==> src/rtl/uart_cfg_handshake.sv <==
// Master/slave configuration negotiation for the UART controller, exchanging {ID,VAL} bytes via the RX/TX FIFOs.
// Define UART_CFG_TIMEOUT_EN to add the ACK/packet timeout and per-packet retry; without it waits are unbounded.
module uart_cfg_handshake #(
    parameter int                DATA_W      = 8,
    parameter int                ID_W        = 4,
    parameter int                VAL_W       = 4,
    parameter int                NUM_FIELDS  = 3,
    parameter logic [DATA_W-1:0] REQ_PKT     = 8'hA5,
    parameter logic [DATA_W-1:0] ACKN_PKT    = 8'hFF,
    parameter int                TIMEOUT_CYC = 1024,
    parameter int                MAX_RETRY   = 3
) (
    input  logic                        clk_i,
    input  logic                        rst_i,
    input  logic                        cfg_req_mst_i,
    input  logic [NUM_FIELDS*VAL_W-1:0] cfg_fields_i,
    input  logic [DATA_W-1:0]           rx_data_i,
    input  logic                        rx_empty_i,
    output logic                        rx_read_o,
    output logic [DATA_W-1:0]           tx_data_o,
    output logic                        tx_write_o,
    input  logic                        tx_done_i,
    output logic [NUM_FIELDS*VAL_W-1:0] cfg_o,
    output logic                        cfg_done_o,
    output logic                        cfg_error_o,
    output logic                        busy_o
);
    localparam int CFG_W = NUM_FIELDS * VAL_W;
    localparam int P_W   = $clog2(NUM_FIELDS + 2);
    localparam logic [P_W-1:0]  P_LAST = P_W'(NUM_FIELDS + 1);
    localparam logic [ID_W-1:0] ID_END = '1;

    localparam logic [2:0] IDLE         = 3'd0;
    localparam logic [2:0] MST_SEND     = 3'd1;
    localparam logic [2:0] MST_WAIT_TX  = 3'd2;
    localparam logic [2:0] MST_WAIT_ACK = 3'd3;
    localparam logic [2:0] SLV_ACK      = 3'd4;
    localparam logic [2:0] SLV_WAIT_TX  = 3'd5;
    localparam logic [2:0] SLV_WAIT_PKT = 3'd6;

    logic [2:0]        state_q, state_d;
    logic [P_W-1:0]    pkt_q, pkt_d;
    logic [CFG_W-1:0]  shadow_q, shadow_d;
    logic [CFG_W-1:0]  cfg_q, cfg_d;
    logic              end_q, end_d;
    logic              done_q, done_d;
    logic              error_q, error_d;
    logic              rx_read, tx_write, retry_path, ack_seen, timeout, retry_ok;
    logic [DATA_W-1:0] tx_data, pkt_byte;
    logic [VAL_W-1:0]  pkt_val;
    logic [ID_W-1:0]   rx_id;
    logic [VAL_W-1:0]  rx_val;

    assign rx_id  = rx_data_i[DATA_W-1 -: ID_W];
    assign rx_val = rx_data_i[VAL_W-1:0];

`ifdef UART_CFG_TIMEOUT_EN
    localparam int TMR_W = (TIMEOUT_CYC > 1) ? $clog2(TIMEOUT_CYC) : 1;
    localparam int RTY_W = (MAX_RETRY > 0) ? $clog2(MAX_RETRY + 1) : 1;
    logic [TMR_W-1:0] timer_q;
    logic [RTY_W-1:0] retry_q;
    logic             in_wait;

    // Both wait states are only entered from a WAIT_TX state, so leaving them clears the timer.
    assign in_wait = (state_q == MST_WAIT_ACK) || (state_q == SLV_WAIT_PKT);

    always_ff @(posedge clk_i or posedge rst_i) begin
        if (rst_i)        timer_q <= '0;
        else if (in_wait) timer_q <= timer_q + 1'b1;
        else              timer_q <= '0;
    end

    always_ff @(posedge clk_i or posedge rst_i) begin
        if (rst_i)                                retry_q <= '0;
        else if (state_q == IDLE || ack_seen)     retry_q <= '0;
        else if (retry_path && retry_ok)          retry_q <= retry_q + 1'b1;
    end

    assign timeout  = in_wait && (timer_q == TMR_W'(TIMEOUT_CYC - 1));
    assign retry_ok = (retry_q < RTY_W'(MAX_RETRY));
`else
    logic unused_timeout_cfg;
    assign unused_timeout_cfg = ^{TIMEOUT_CYC, MAX_RETRY, ack_seen};
    assign timeout  = 1'b0;
    assign retry_ok = 1'b0;
`endif

    always_comb begin
        pkt_val = '0;
        for (int k = 0; k < NUM_FIELDS; k++)
            if (pkt_q == P_W'(k + 1)) pkt_val = shadow_q[k*VAL_W +: VAL_W];
        if (pkt_q == '0)          pkt_byte = REQ_PKT;
        else if (pkt_q == P_LAST) pkt_byte = {ID_END, {VAL_W{1'b0}}};
        else                      pkt_byte = {ID_W'(pkt_q), pkt_val};
    end

    always_comb begin
        // NOTE: every signal gets a default first so no path leaves it unassigned and infers a latch.
        state_d    = state_q;
        pkt_d      = pkt_q;
        shadow_d   = shadow_q;
        cfg_d      = cfg_q;
        end_d      = end_q;
        done_d     = 1'b0;
        error_d    = 1'b0;
        rx_read    = 1'b0;
        tx_write   = 1'b0;
        tx_data    = '0;
        retry_path = 1'b0;
        ack_seen   = 1'b0;
        case (state_q)
            IDLE: begin
                if (!rx_empty_i && rx_data_i == REQ_PKT) begin
                    rx_read  = 1'b1;
                    shadow_d = cfg_q;
                    end_d    = 1'b0;
                    state_d  = SLV_ACK;
                end else if (cfg_req_mst_i) begin
                    pkt_d    = '0;
                    shadow_d = cfg_fields_i;
                    state_d  = MST_SEND;
                end
            end
            MST_SEND: begin
                tx_write = 1'b1;
                tx_data  = pkt_byte;
                state_d  = MST_WAIT_TX;
            end
            MST_WAIT_TX: if (tx_done_i) state_d = MST_WAIT_ACK;
            MST_WAIT_ACK: begin
                if (!rx_empty_i) begin
                    rx_read = 1'b1;
                    if (rx_data_i == ACKN_PKT) begin
                        ack_seen = 1'b1;
                        if (pkt_q == P_LAST) begin
                            cfg_d   = shadow_q;
                            done_d  = 1'b1;
                            state_d = IDLE;
                        end else begin
                            pkt_d   = pkt_q + 1'b1;
                            state_d = MST_SEND;
                        end
                    end else begin
                        retry_path = 1'b1;
                    end
                end else if (timeout) begin
                    retry_path = 1'b1;
                end
            end
            SLV_ACK: begin
                tx_write = 1'b1;
                tx_data  = ACKN_PKT;
                state_d  = SLV_WAIT_TX;
            end
            SLV_WAIT_TX: begin
                if (tx_done_i) begin
                    if (end_q) begin
                        cfg_d   = shadow_q;
                        done_d  = 1'b1;
                        end_d   = 1'b0;
                        state_d = IDLE;
                    end else begin
                        state_d = SLV_WAIT_PKT;
                    end
                end
            end
            SLV_WAIT_PKT: begin
                if (!rx_empty_i) begin
                    rx_read = 1'b1;
                    if (rx_id != '0 && rx_id <= ID_W'(NUM_FIELDS)) begin
                        for (int k = 0; k < NUM_FIELDS; k++)
                            if (rx_id == ID_W'(k + 1)) shadow_d[k*VAL_W +: VAL_W] = rx_val;
                        state_d = SLV_ACK;
                    end else if (rx_id == ID_END) begin
                        end_d   = 1'b1;
                        state_d = SLV_ACK;
                    end else begin
                        error_d = 1'b1;
                        state_d = IDLE;
                    end
                end else if (timeout) begin
                    error_d = 1'b1;
                    state_d = IDLE;
                end
            end
            default: state_d = IDLE;
        endcase

        // A rejected master packet is resent with the same index or the negotiation is abandoned.
        if (retry_path) begin
            if (retry_ok) begin
                state_d = MST_SEND;
            end else begin
                error_d = 1'b1;
                state_d = IDLE;
            end
        end
    end

    always_ff @(posedge clk_i or posedge rst_i) begin
        if (rst_i) begin
            state_q  <= IDLE;
            pkt_q    <= '0;
            // NOTE: the shadow is tiny and must read as zero after reset, so it is reset like any register.
            shadow_q <= '0;
            cfg_q    <= '0;
            end_q    <= 1'b0;
            done_q   <= 1'b0;
            error_q  <= 1'b0;
        end else begin
            state_q  <= state_d;
            pkt_q    <= pkt_d;
            shadow_q <= shadow_d;
            cfg_q    <= cfg_d;
            end_q    <= end_d;
            done_q   <= done_d;
            error_q  <= error_d;
        end
    end

    assign rx_read_o   = rx_read;
    assign tx_write_o  = tx_write;
    assign tx_data_o   = tx_data;
    assign cfg_o       = cfg_q;
    assign cfg_done_o  = done_q;
    assign cfg_error_o = error_q;
    assign busy_o      = (state_q != IDLE);
endmodule

==> config.mk <==
export PLATFORM = ihp-sg13g2
export DESIGN_NAME = uart_cfg_handshake
export DESIGN_NICKNAME = d
export VERILOG_FILES = /design/src/rtl/uart_cfg_handshake.sv
export SDC_FILE = /design/constraint.sdc
export NUM_CORES = 1
export LEC_CHECK = 0
export BUFFER_PORTS_ARGS = -buffer_cell sg13g2_buf_1
export CAP_MARGIN = 20
export CORE_MARGIN = 24
export CORE_UTILIZATION = 28
export DETAILED_ROUTE_END_ITERATION = 10
export PLACE_DENSITY = 0.52
export SETUP_SLACK_MARGIN = 0.05
export SLEW_MARGIN = 40
export SYNTH_ARGS = -nofsm -noshare
export SYNTH_HDL_FRONTEND = slang
export SYNTH_SLANG_ARGS = --single-unit
==> constraint.sdc <==
create_clock -name clk_i -period 1.33 [get_ports clk_i]
set_clock_uncertainty 0.05 [all_clocks]
set_input_delay 0.0665 -clock clk_i [delete_from_list [all_inputs] [get_ports clk_i]]
set_output_delay 0.0665 -clock clk_i [all_outputs]
set_load 0.01 [all_outputs]
==> results.md, run 1 <==
| Group | Parameter | Value |
|---|---|---|
| placed design | Last weighted congestion value of the routability-driven placer | 0.524 |
| placed design | Buffers added on ports | 49 |
| routing | Post-detailed-routing wire length | 11.0 mm |
| logic synthesis | Synthesis warning total | 1 |
| logic synthesis | Post-synthesis xor/xnor area fraction | 0.00350 |
| logic synthesis | Library cell occupying the most area in the post-synthesis netlist | sg13g2_dfrbpq_1 |
| sta | Pins over their fanout limit | 0 |
| cells and area | Combined area of the multi-input logic cells | 2360 um2 |
| pwr | Power Total | 0.00360 W |
| critical path | Maximum fanout along the worst path | 8 |
| worst hold path | Hold WC Path Type | input port to register |
| sta | Final critical-path setup slack | 0.0684 ns |
| routing | Via count | 2437 |
| clocking | Number of sinks on the clock net | 33 |
| routing | Number of optimization iterations in the first detailed-route pass | 4 |
| global route | First-pass GRT wire length | 16.5 mm |
| critical path | Cell repeated most along the worst path | sg13g2_o21ai_1 |
| placed design | Worst setup slack before clock tree synthesis | 0.0372 ns |
| clocking | Maximum count of clock buffers along a single path | 2 |
| logic synthesis | Combinational family with the most area after synthesis | simple AND/OR/NAND/NOR gates |
| global route | Initial antenna violation count | 0 |
| critical path | Library cell contributing the largest single delay on the critical path | sg13g2_dfrbpq_2 |
| global route | Overall Global Routing Usage | 0.0512 |
| routing | Count of nets left with antenna violations after detail routing | 0 |
| logic synthesis | Post-synth top area share | 0.389 |
| critical path | Kind of launch point of the worst setup path | register |
| clocking | Clock slew at the register clock pins of the worst setup and hold paths | 0.04 ns |
| logic synthesis | Most used DFF post-synth | sg13g2_dfrbpq_1 |
| sta | Slew Limit Headroom | 0.866 |
| cells and area | Number of fill cells | 951 |
| clocking | Skew-Pair Late Insertion Delay | 0.22 ns |
| logic synthesis | Post-synthesis sequential area ratio | 0.389 |
| cells and area | Post-layout nets | 416 |
| sta | Final min period | 1.26 ns |
| sta | Setup repair after global routing missed its margin | yes |
| clocking | Number of levels the H-tree was split into | 3 |
| cells and area | Area Growth Syn to Fin | 25.7% |
| routing | Number of remaining DRC errors | 0 |
| pwr | Worst supply voltage drop on vdd | 8750 uV |
| cells and area | Sequential cell area in the final layout | 1620 um2 |
| logic synthesis | Synthesized-area fraction occupied by ao, oa, aoi and oai cells | 0.199 |
| logic synthesis | Mean Syn Cell Area | 14.7 um2 |
| clocking | Total CTS buffers | 9 |
| sta | Highest Clock Rate | 0.793 GHz |
| floorplanning | Starting density of the core | 0.292 |
| logic synthesis | Number of instances in the synthesized netlist | 282 |
| cells and area | Antenna fix cells | 0 |
| sta | Setup TNS | 0 ns |
| critical path | Worst stage delay on the critical path | 0.19 ns |
| floorplanning | Area of the die | 28800 um2 |
| sta | Number of hold-slack violations in the final timing report | 0 |
| logic synthesis | Yosys cell types | 30 |
| floorplanning | Std-Cell Rows | 31 |
| logic synthesis | Top area cells in the synthesized netlist | sg13g2_dfrbpq_1 39%, sg13g2_mux2_1 7.9%, sg13g2_o21ai_1 6.6%, sg13g2_a21oi_1 5.5%, sg13g2_nor4_1 5.2% |
| pwr | Power Dens Cells | 690 nW/um2 |
| cells and area | Share of cells above drive strength 1 | 0.146 |
| logic synthesis | Multiplexer share of the synthesized area | 0.0787 |
| clocking | Clock tree from TritonCTS | done |
| sta | Period utilisation layout | 0.949 |
| critical path | Setup slack of the most critical reg-to-reg path | 0.07 ns |
| critical path | Cell Chain, Critical Path | buf_4 > nand3b_1 > buf_8 > o21ai_1 > o21ai_1 > nor4_2 > a21o_1 |
| sta | Final Setup Violations | 0 |
| critical path | Worst setup path category | register to register |
| sta | Final Max Tran Viols | 0 |
| floorplanning | Top-Level Pins | 50 |
| cells and area | Post-route design area | 5220 um2 |
| logic synthesis | Fraction of the mapped netlist area in simple logic gates | 0.263 |
| global route | Total congestion overflow after global routing | 0 |
| critical path | Arrival time at the worst endpoint | 1.32 ns |
| routing | Iteration-0 DRC Markers | 148 |
| logic synthesis | Top-count cell post-synth | sg13g2_dfrbpq_1 |
| floorplanning | Core Area | 14200 um2 |
| critical path | Buffering stage count on the worst path with inverters included | 2 |
| global route | Number of global-route vias before repair | 2456 |
| clocking | Clock Root Buffer | sg13g2_buf_4 |
| placed design | Total half-perimeter wirelength after legalization and detailed placement | 8.93 mm |
| cells and area | Share of the core filled with cells | 0.367 |
| pwr | Static leakage | 582 nW |
| logic synthesis | Cell types with the highest counts after synthesis | 33 x sg13g2_dfrbpq_1, 30 x sg13g2_o21ai_1, 25 x sg13g2_a21oi_1, 20 x sg13g2_nor4_1 |
| critical path | Crit path max-delay family | compound AO/OA/AOI/OAI gates |
| floorplanning | Number of well taps | 0 |
| flow run | Max capacitance violation total | 0 |
| global route | Pin count of the biggest net entering global routing | 9 |
| logic synthesis | Number of synthesized register bits | 33 |
| logic synthesis | Nets in the synthesized netlist | 307 |
| sta | Least-Margin Pin Slew | 0.336 ns |
| run status | Result of the run | completed |
| critical path | Endpoint type of the worst setup path | register |
| placed design | Placement-stage cell area | 4820 um2 |
| floorplanning | Floorplan die width | 170 um |
| logic synthesis | Area of the mapped netlist | 4150 um2 |
| routing | Mean routed wirelength per cell | 27.8 um |
| critical path | Critical path data required time | 1.39 ns |
| routing | Via count normalized by instance count | 6.15 |
| floorplanning | Chip Height | 170 um |
cell usage in the layout, fill, tap and decap left out, types with 2 or more instances in the layout:
master and instances:
sg13g2_nor2_1 12, sg13g2_a21oi_2 3, sg13g2_inv_1 21, sg13g2_a22oi_1 5, sg13g2_nand3_1 14, sg13g2_nand3b_1 4
sg13g2_buf_8 3, sg13g2_dfrbpq_2 3, sg13g2_mux2_1 18, sg13g2_o21ai_1 30, sg13g2_and4_1 2, sg13g2_nand2_1 13
sg13g2_nand4_1 3, sg13g2_buf_1 94, sg13g2_nor4_1 14, sg13g2_a221oi_1 3, sg13g2_nand2b_1 18, sg13g2_nor2b_1 3
sg13g2_a21o_1 17, sg13g2_a21oi_1 23, sg13g2_nor4_2 8, sg13g2_buf_2 16, sg13g2_nor3_2 3, sg13g2_dfrbpq_1 30
sg13g2_and2_1 6, sg13g2_nor2b_2 4, sg13g2_buf_4 15, sg13g2_or2_1 5
stage by stage:
| stage | hold slack, ns | instances |
|---|---|---|
| 3_3_place_gp | 0.257 | 368 |
| 2_1_floorplan | 0.184 | 282 |
| 4_1_cts | 0.0763 | 388 |
| 5_1_grt | 0.0720 | 396 |
| 6_report | 0.0918 | 396 |
| 3_5_place_dp | 0.256 | 368 |
final timing paths:
path,from,endpoint,cells after the start
min,cfg_fields_i[4],shadow_q[4]$_DFFE_PP0P_,4
min in group asynchronous,rst_i,cfg_o[11]$_DFFE_PP0P_,2
max reg2reg,state_q[0]$_DFFE_PP0P_,shadow_q[11]$_DFFE_PP0P_,7
max,state_q[0]$_DFFE_PP0P_,shadow_q[11]$_DFFE_PP0P_,7
min reg2reg,shadow_q[2]$_DFFE_PP0P_,shadow_q[2]$_DFFE_PP0P_,1
max in group asynchronous,rst_i,cfg_o[8]$_DFFE_PP0P_,4
worst min-delay path, delay by kind of cell:
kind	cells	cell delay (ns)
buffers and inverters	1	0.05
AO/OA/AOI/OAI	2	0.14
AND/OR/NAND/NOR	1	0.05
area by class of cell:
type                            instances  area share
Clock inverter                          7     0.00730
Multi-Input combinational cell        213       0.452
Sequential cell                        33       0.311
Timing Repair Buffer                  119       0.189
Clock buffer                            9      0.0250
Inverter                               15      0.0160
metal layers:
metal / GRT usage / up-vias / wire, um
Metal3: 0.0890 / 38 / 5220
Metal2: 0.119 / 1141 / 5590
Metal5: 0 / - / 0
Metal4: 0 / 0 / 181
Metal1: - / 1258 / -
registers in the layout, summed over array words and instances, names as in the netlist:
signal and flops:
shadow_q 12, state_q 3, cfg_error_o 1, cfg_done_o 1
pkt_q 3, cfg_o 12, end_q 1
cell families after synthesis:
family / count (synthesis)
flops: 33
buf+inv: 36
mux: 18
compound gates: 81
xor+xnor: 1
simple gates: 113
repair_timing:
item	CTS	global route
resized for setup	6	22
setup buffers	4	8
endpoints found under the setup margin	13	33
pin swaps	0	8
hold buffers	0	0
power breakdown:
| part | internal, W | switching, W |
|---|---|---|
| logic | 0.000610 | 0.000685 |
| clock network | 0.000264 | 0.000262 |
| registers | 0.00165 | 0.000134 |
No activity file was read; power rests on OpenSTA's default activity.
==> run 2: changes to the inputs <==
Settings changed: CORE_UTILIZATION 28 to 40, PLACE_DENSITY 0.52 to 0.67.
==> run 2 against run 1 <==
Compared with the run above:
- critical path depth unchanged
- non-clock buffer count decreased by 12
- core utilization grew 13 points
- maximum frequency increased by 1.9%
- clock power barely moved
- power decreased by 3.5%
- sequential share of layout area rose by 1.5 points
- final area down 4.4%
- routed wire length decreased by 7.8%
- largest power group unchanged
- highest routed layer unchanged
==> results.md, run 2 (synthesis gave the netlist of run 1 again) <==
| Group | Parameter | Value |
|---|---|---|
| run status | Result of the run | completed |
| routing | Post-detailed-routing wire length | 10.1 mm |
| floorplanning | Area of the die | 22500 um2 |
| critical path | Maximum fanout along the worst path | 7 |
| sta | Highest Clock Rate | 0.808 GHz |
| routing | Number of remaining DRC errors | 0 |
| clocking | Maximum count of clock buffers along a single path | 2 |
| floorplanning | Chip Height | 150 um |
| floorplanning | Top-Level Pins | 50 |
| clocking | Clock slew at the register clock pins of the worst setup and hold paths | 0.05 ns |
| floorplanning | Floorplan die width | 150 um |
| critical path | Critical path data required time | 1.21 ns |
| routing | Count of nets left with antenna violations after detail routing | 0 |
| sta | Setup TNS | 0 ns |
| sta | Period utilisation layout | 0.931 |
| critical path | Arrival time at the worst endpoint | 1.12 ns |
| routing | Via count normalized by instance count | 6.34 |
| critical path | Kind of launch point of the worst setup path | register |
| critical path | Cell Chain, Critical Path | buf_2 > nor2b_2 > nor2b_2 > o21ai_1 > a21o_1 > a21oi_1 > buf_1 |
| cells and area | Share of the core filled with cells | 0.499 |
| global route | Overall Global Routing Usage | 0.0622 |
| cells and area | Share of cells above drive strength 1 | 0.104 |
| sta | Slew Limit Headroom | 0.882 |
| sta | Final min period | 1.24 ns |
| routing | Via count | 2435 |
| routing | Mean routed wirelength per cell | 26.4 um |
| cells and area | Antenna fix cells | 0 |
| sta | Number of hold-slack violations in the final timing report | 0 |
| critical path | Library cell contributing the largest single delay on the critical path | sg13g2_dfrbpq_2 |
| critical path | Crit path max-delay family | compound AO/OA/AOI/OAI gates |
| critical path | Cell repeated most along the worst path | sg13g2_nor2b_2 |
| routing | Metal2 WL | 5.36 mm |
| global route | First-pass GRT wire length | 15.4 mm |
| routing | Number of optimization iterations in the first detailed-route pass | 4 |
| sta | Final Setup Violations | 0 |
| clocking | Number of sinks on the clock net | 33 |
| clocking | Clock tree from TritonCTS | done |
| cells and area | Leading cell types in the layout, fill and taps excluded | 89 x sg13g2_buf_1, 30 x sg13g2_o21ai_1, 29 x sg13g2_dfrbpq_1 |
| sta | Least-Margin Pin Slew | 0.297 ns |
| critical path | Worst setup path category | register to primary output |
| floorplanning | Number of well taps | 0 |
| clocking | Clock Root Buffer | sg13g2_buf_4 |
| placed design | Last weighted congestion value of the routability-driven placer | 0.498 |
| pwr | Power Dens Cells | 697 nW/um2 |
| clocking | Number of levels the H-tree was split into | 3 |
| sta | Pins over their fanout limit | 0 |
| pwr | Static leakage | 329 nW |
| pwr | Cell-internal power | 0.00245 W |
| global route | Initial antenna violation count | 0 |
| worst hold path | Hold WC Path Type | input port to register |
| clocking | Skew-Pair Late Insertion Delay | 0.23 ns |
| cells and area | Area Growth Syn to Fin | 20.1% |
| clocking | Total CTS buffers | 9 |
| sta | Setup repair after global routing missed its margin | yes |
| flow run | Max capacitance violation total | 0 |
| pwr | Seq pwr share | 0.516 |
| global route | Number of global-route vias before repair | 2420 |
| clocking | Total of hold buffers inserted after clock tree synthesis | 0 |
| floorplanning | Std-Cell Rows | 26 |
| cells and area | Most common cell after layout, fill and taps aside | sg13g2_buf_1 |
| pwr | Net Sw Frac | 0.296 |
| critical path | Buffering stage count on the worst path with inverters included | 2 |
| placed design | Buffers added on ports | 49 |
| pwr | Switch Pwr | 0.00103 W |
| global route | Pin count of the biggest net entering global routing | 9 |
| cells and area | Post-layout nets | 404 |
| pwr | Worst supply voltage drop on vdd | 18800 uV |
| placed design | Total half-perimeter wirelength after legalization and detailed placement | 8.05 mm |
| global route | Total congestion overflow after global routing | 0 |
| pwr | Comb pwr share | 0.332 |
| floorplanning | Core Area | 10000 um2 |
| sta | Final Max Tran Viols | 0 |
| sta | Hold slack final | 0.0880 ns |
| routing | Total length of routed Metal3 wires | 4.47 mm |
| routing | Iteration-0 DRC Markers | 172 |
| routing | Wire length on Metal4 | 300 um |
| pwr | Fraction of power consumed by the clock network | 0.152 |
| critical path | Worst stage delay on the critical path | 0.22 ns |
| critical path | Endpoint type of the worst setup path | primary output |
| floorplanning | Starting density of the core | 0.415 |
==> run 2: per-stage QoR <==
stage          instance area (um2)  cells  worst slack (ns)  total power [W]
2_1_floorplan                 4150    282             0.221          0.00252
3_3_place_gp                  4740    364            0.0414          0.00287
3_5_place_dp                  4740    364            0.0290          0.00289
4_1_cts                       4940    381            0.0555          0.00343
5_1_grt                       4990    384            0.0163          0.00368
6_report                      4990    384            0.0921          0.00347
==> run 2: what timing repair did <==
action                     4_1_cts  5_1_grt
pin swaps                        0        2
setup endpoints to repair       10       33
resized for setup                5       11
setup buffers                    1        3
==> run 2: final cells by class <==
class	count	area, um2
fillers	625	5010
multi-input cells	213	2270
clock buffers	9	131
flip-flops and latches	33	1620
inverters	15	83.5
clock inverters	7	38.1
repair buffers	107	846
==> run 2: final timing paths <==
check	depth (start not counted)	to	start	slack, ns
min in group asynchronous	2	shadow_q[2]$_DFFE_PP0P_	rst_i	0.12
worst min register to register	1	shadow_q[3]$_DFFE_PP0P_	shadow_q[3]$_DFFE_PP0P_	0.28
worst min-delay path	4	shadow_q[6]$_DFFE_PP0P_	cfg_fields_i[6]	0.09
worst max-delay path	7	tx_data_o[2]	state_q[2]$_DFFE_PP0P_	0.09
max in group asynchronous	3	pkt_q[0]$_DFFE_PP0P_	rst_i	0.79
worst max register to register	7	shadow_q[3]$_DFFE_PP0P_	state_q[2]$_DFFE_PP0P_	0.12
==> run 2: power by group through the flow <==
stage	Sequential (W)	Combinational [W]	Clock (W)
finish	0.00179	0.00115	0.000527
global route	0.00182	0.00127	0.000585
CTS	0.00180	0.00110	0.000536
detailed placement	0.00181	0.00107	0
global placement	0.00181	0.00106	0
floorplan	0.00171	0.000810	0
==> run 2: metal layers <==
layer	vias up	share of wire	track usage
Metal1	1236	-	-
Metal2	1132	0.53	0.158
Metal3	67	0.44	0.0966
Metal4	0	0.030	0.00145
Metal5	-	0	0
==> run 2: worst reg2reg max path: stages (launching register included) <==
cell and delay, ns:
sg13g2_dfrbpq_2 0.23, sg13g2_buf_1 0.08, sg13g2_nand3b_1 0.07, sg13g2_buf_2 0.12
sg13g2_o21ai_1 0.19, sg13g2_o21ai_1 0.09, sg13g2_nor4_1 0.15, sg13g2_a21o_1 0.11
==> run 3: changes to the inputs <==
Settings changed: REMOVE_ABC_BUFFERS set to 1.
==> run 3 against run 2 <==
Compared with the run above:
- critical path depth decreased by 1
- power increased by 0.16%
- via count decreased by 2.3%
- worst setup slack got worse by 0.0028 ns
- sequential share of layout area decreased by 0.22 points
- combinational power about the same
- first-iteration DRC count increased by 0.58%
- global-route usage increased by 0.26 points
- final area increased by 0.69%
- non-clock buffer count decreased by 3
- critical path type unchanged
- largest power group unchanged
==> results.md, run 3 (synthesis gave the netlist of run 1 again) <==
| Group | Parameter | Value |
|---|---|---|
| floorplanning | Area of the die | 22500 um2 |
| global route | Number of global-route vias before repair | 2457 |
| critical path | Kind of launch point of the worst setup path | register |
| pwr | Static leakage | 326 nW |
| cells and area | Leading cell types in the layout, fill and taps excluded | 83 x sg13g2_buf_1, 30 x sg13g2_o21ai_1, 29 x sg13g2_dfrbpq_1 |
| sta | Setup repair after global routing missed its margin | yes |
| critical path | Worst setup path category | register to primary output |
| critical path | Crit path max-delay family | simple AND/OR/NAND/NOR gates |
| placed design | Cell count after placement | 359 |
| sta | Final Max Tran Viols | 0 |
| floorplanning | Std-Cell Rows | 26 |
| sta | Highest Clock Rate | 0.806 GHz |
| cells and area | Non-filler instance count after layout | 381 |
| routing | Wire length on Metal4 | 436 um |
| critical path | Library cell contributing the largest single delay on the critical path | sg13g2_dfrbpq_2 |
| pwr | Power Dens Cells | 693 nW/um2 |
| critical path | Critical path data required time | 1.21 ns |
| cells and area | Share of cells above drive strength 1 | 0.123 |
| routing | Number of remaining DRC errors | 0 |
| floorplanning | Chip Height | 150 um |
| routing | Iteration-0 DRC Markers | 173 |
| critical path | Cell repeated most along the worst path | sg13g2_nor2b_2 |
| placed design | Total half-perimeter wirelength after legalization and detailed placement | 8.22 mm |
| sta | Final critical-path setup slack | 0.0893 ns |
| cells and area | Area Growth Syn to Fin | 21.0% |
| global route | Initial antenna violation count | 0 |
| floorplanning | Top-Level Pins | 50 |
| critical path | Endpoint type of the worst setup path | primary output |
| routing | Total length of routed Metal3 wires | 4.69 mm |
| routing | Via count | 2379 |
| sta | Slew Limit Headroom | 0.884 |
| clocking | Total CTS buffers | 9 |
| global route | Total congestion overflow after global routing | 0 |
| worst hold path | Hold WC Path Type | input port to async pin |
| cells and area | Sequential cell area in the final layout | 1620 um2 |
| critical path | Arrival time at the worst endpoint | 1.12 ns |
| sta | Final min period | 1.24 ns |
| clocking | Maximum count of clock buffers along a single path | 2 |
| global route | First-pass GRT wire length | 15.8 mm |
| pwr | Worst supply voltage drop on vdd | 6970 uV |
| critical path | Cell Chain, Critical Path | nor2b_2 > nor2b_2 > o21ai_1 > a21o_1 > a21oi_1 > buf_2 |
| floorplanning | Core Area | 10000 um2 |
| cells and area | Most common cell after layout, fill and taps aside | sg13g2_buf_1 |
| cells and area | Share of the core filled with cells | 0.502 |
| cells and area | Combined area of the multi-input logic cells | 2300 um2 |
| floorplanning | Number of well taps | 0 |
| pwr | Power Total | 0.00348 W |
| clocking | Number of sinks on the clock net | 33 |
| cells and area | Antenna fix cells | 0 |
| routing | Number of optimization iterations in the first detailed-route pass | 4 |
| cells and area | Number of fill cells | 629 |
| floorplanning | Starting density of the core | 0.415 |
| clocking | Skew-Pair Late Insertion Delay | 0.23 ns |
| floorplanning | Floorplan die width | 150 um |
| sta | Least-Margin Pin Slew | 0.291 ns |
| global route | Pin count of the biggest net entering global routing | 9 |
| clocking | Number of levels the H-tree was split into | 3 |
| routing | Post-detailed-routing wire length | 10.2 mm |
| sta | Period utilisation layout | 0.933 |
| routing | Metal2 WL | 5.05 mm |
| critical path | Maximum fanout along the worst path | 7 |
| sta | Number of hold-slack violations in the final timing report | 0 |
| critical path | Buffering stage count on the worst path with inverters included | 1 |
| critical path | Worst stage delay on the critical path | 0.23 ns |
| routing | Mean routed wirelength per cell | 26.7 um |
| routing | Count of nets left with antenna violations after detail routing | 0 |
| placed design | Last weighted congestion value of the routability-driven placer | 0.530 |
| sta | Final Setup Violations | 0 |
| sta | Pins over their fanout limit | 0 |
| flow run | Max capacitance violation total | 0 |
| global route | Overall Global Routing Usage | 0.0647 |
| run status | Result of the run | completed |
| placed design | Buffers added on ports | 49 |
| routing | Via count normalized by instance count | 6.24 |
| cells and area | Post-layout nets | 401 |
| clocking | Clock Root Buffer | sg13g2_buf_4 |
| clocking | Clock slew at the register clock pins of the worst setup and hold paths | 0.05 ns |
| clocking | Clock tree from TritonCTS | done |
| placed design | Worst setup slack before clock tree synthesis | 0.00677 ns |
## run 3: worst paths after layout
| check | start | to | slack, ns | cells past startpoint |
|---|---|---|---|---|
| setup / recovery | state_q[0]$_DFFE_PP0P_ | tx_data_o[2] | 0.09 | 6 |
| hold / removal | rst_i | shadow_q[1]$_DFFE_PP0P_ | 0.08 | 2 |
| setup reg to reg | state_q[0]$_DFFE_PP0P_ | shadow_q[10]$_DFFE_PP0P_ | 0.10 | 7 |
| hold reg to reg | shadow_q[1]$_DFFE_PP0P_ | shadow_q[1]$_DFFE_PP0P_ | 0.28 | 1 |
| max in group asynchronous | rst_i | pkt_q[1]$_DFFE_PP0P_ | 0.78 | 4 |
| min in group clk_i | cfg_fields_i[4] | shadow_q[4]$_DFFE_PP0P_ | 0.09 | 4 |
## run 3: stage by stage
stage,instance area [um2],TNS (ns),hold WS [ns]
global route,5020,-0.00267,0.0643
global placement,4740,0,0.254
CTS,4930,0,0.0617
finish,5020,0,0.0796
detailed placement,4740,0,0.253
floorplan,3960,-5.15,0.0724
## run 3: area by class of cell
cell class | instances | share of cell area
Clock buffer | 9 | 0.0260
Inverter | 15 | 0.0166
Clock inverter | 7 | 0.00759
Multi-Input combinational cell | 213 | 0.458
Sequential cell | 33 | 0.323
Timing Repair Buffer | 104 | 0.169
## run 3: worst reg2reg max path, delay by kind of cell, from the launching register on
| kind | cells | stage delay (ns) |
|---|---|---|
| compound gates | 2 | 0.16 |
| buf+inv | 2 | 0.27 |
| flops | 1 | 0.22 |
| simple gates | 3 | 0.41 |
## run 3: metal layers
| metal | up-vias | share of wire | track usage |
|---|---|---|---|
| Metal1 | 1232 | - | - |
| Metal2 | 1087 | 0.50 | 0.161 |
| Metal3 | 60 | 0.46 | 0.104 |
| Metal4 | 0 | 0.043 | 0 |
| Metal5 | - | 0 | 0 |
## run 3: repair_timing
action	CTS	global route
endpoints found under the setup margin	6	35
setup buffers	1	5
pin swaps	1	3
resized for setup	5	14
hold buffers	0	0
## run 3: where the power goes
group	switching (W)	internal, W
clock network	0.000264	0.000264
logic	0.000639	0.000532
registers	0.000134	0.00165
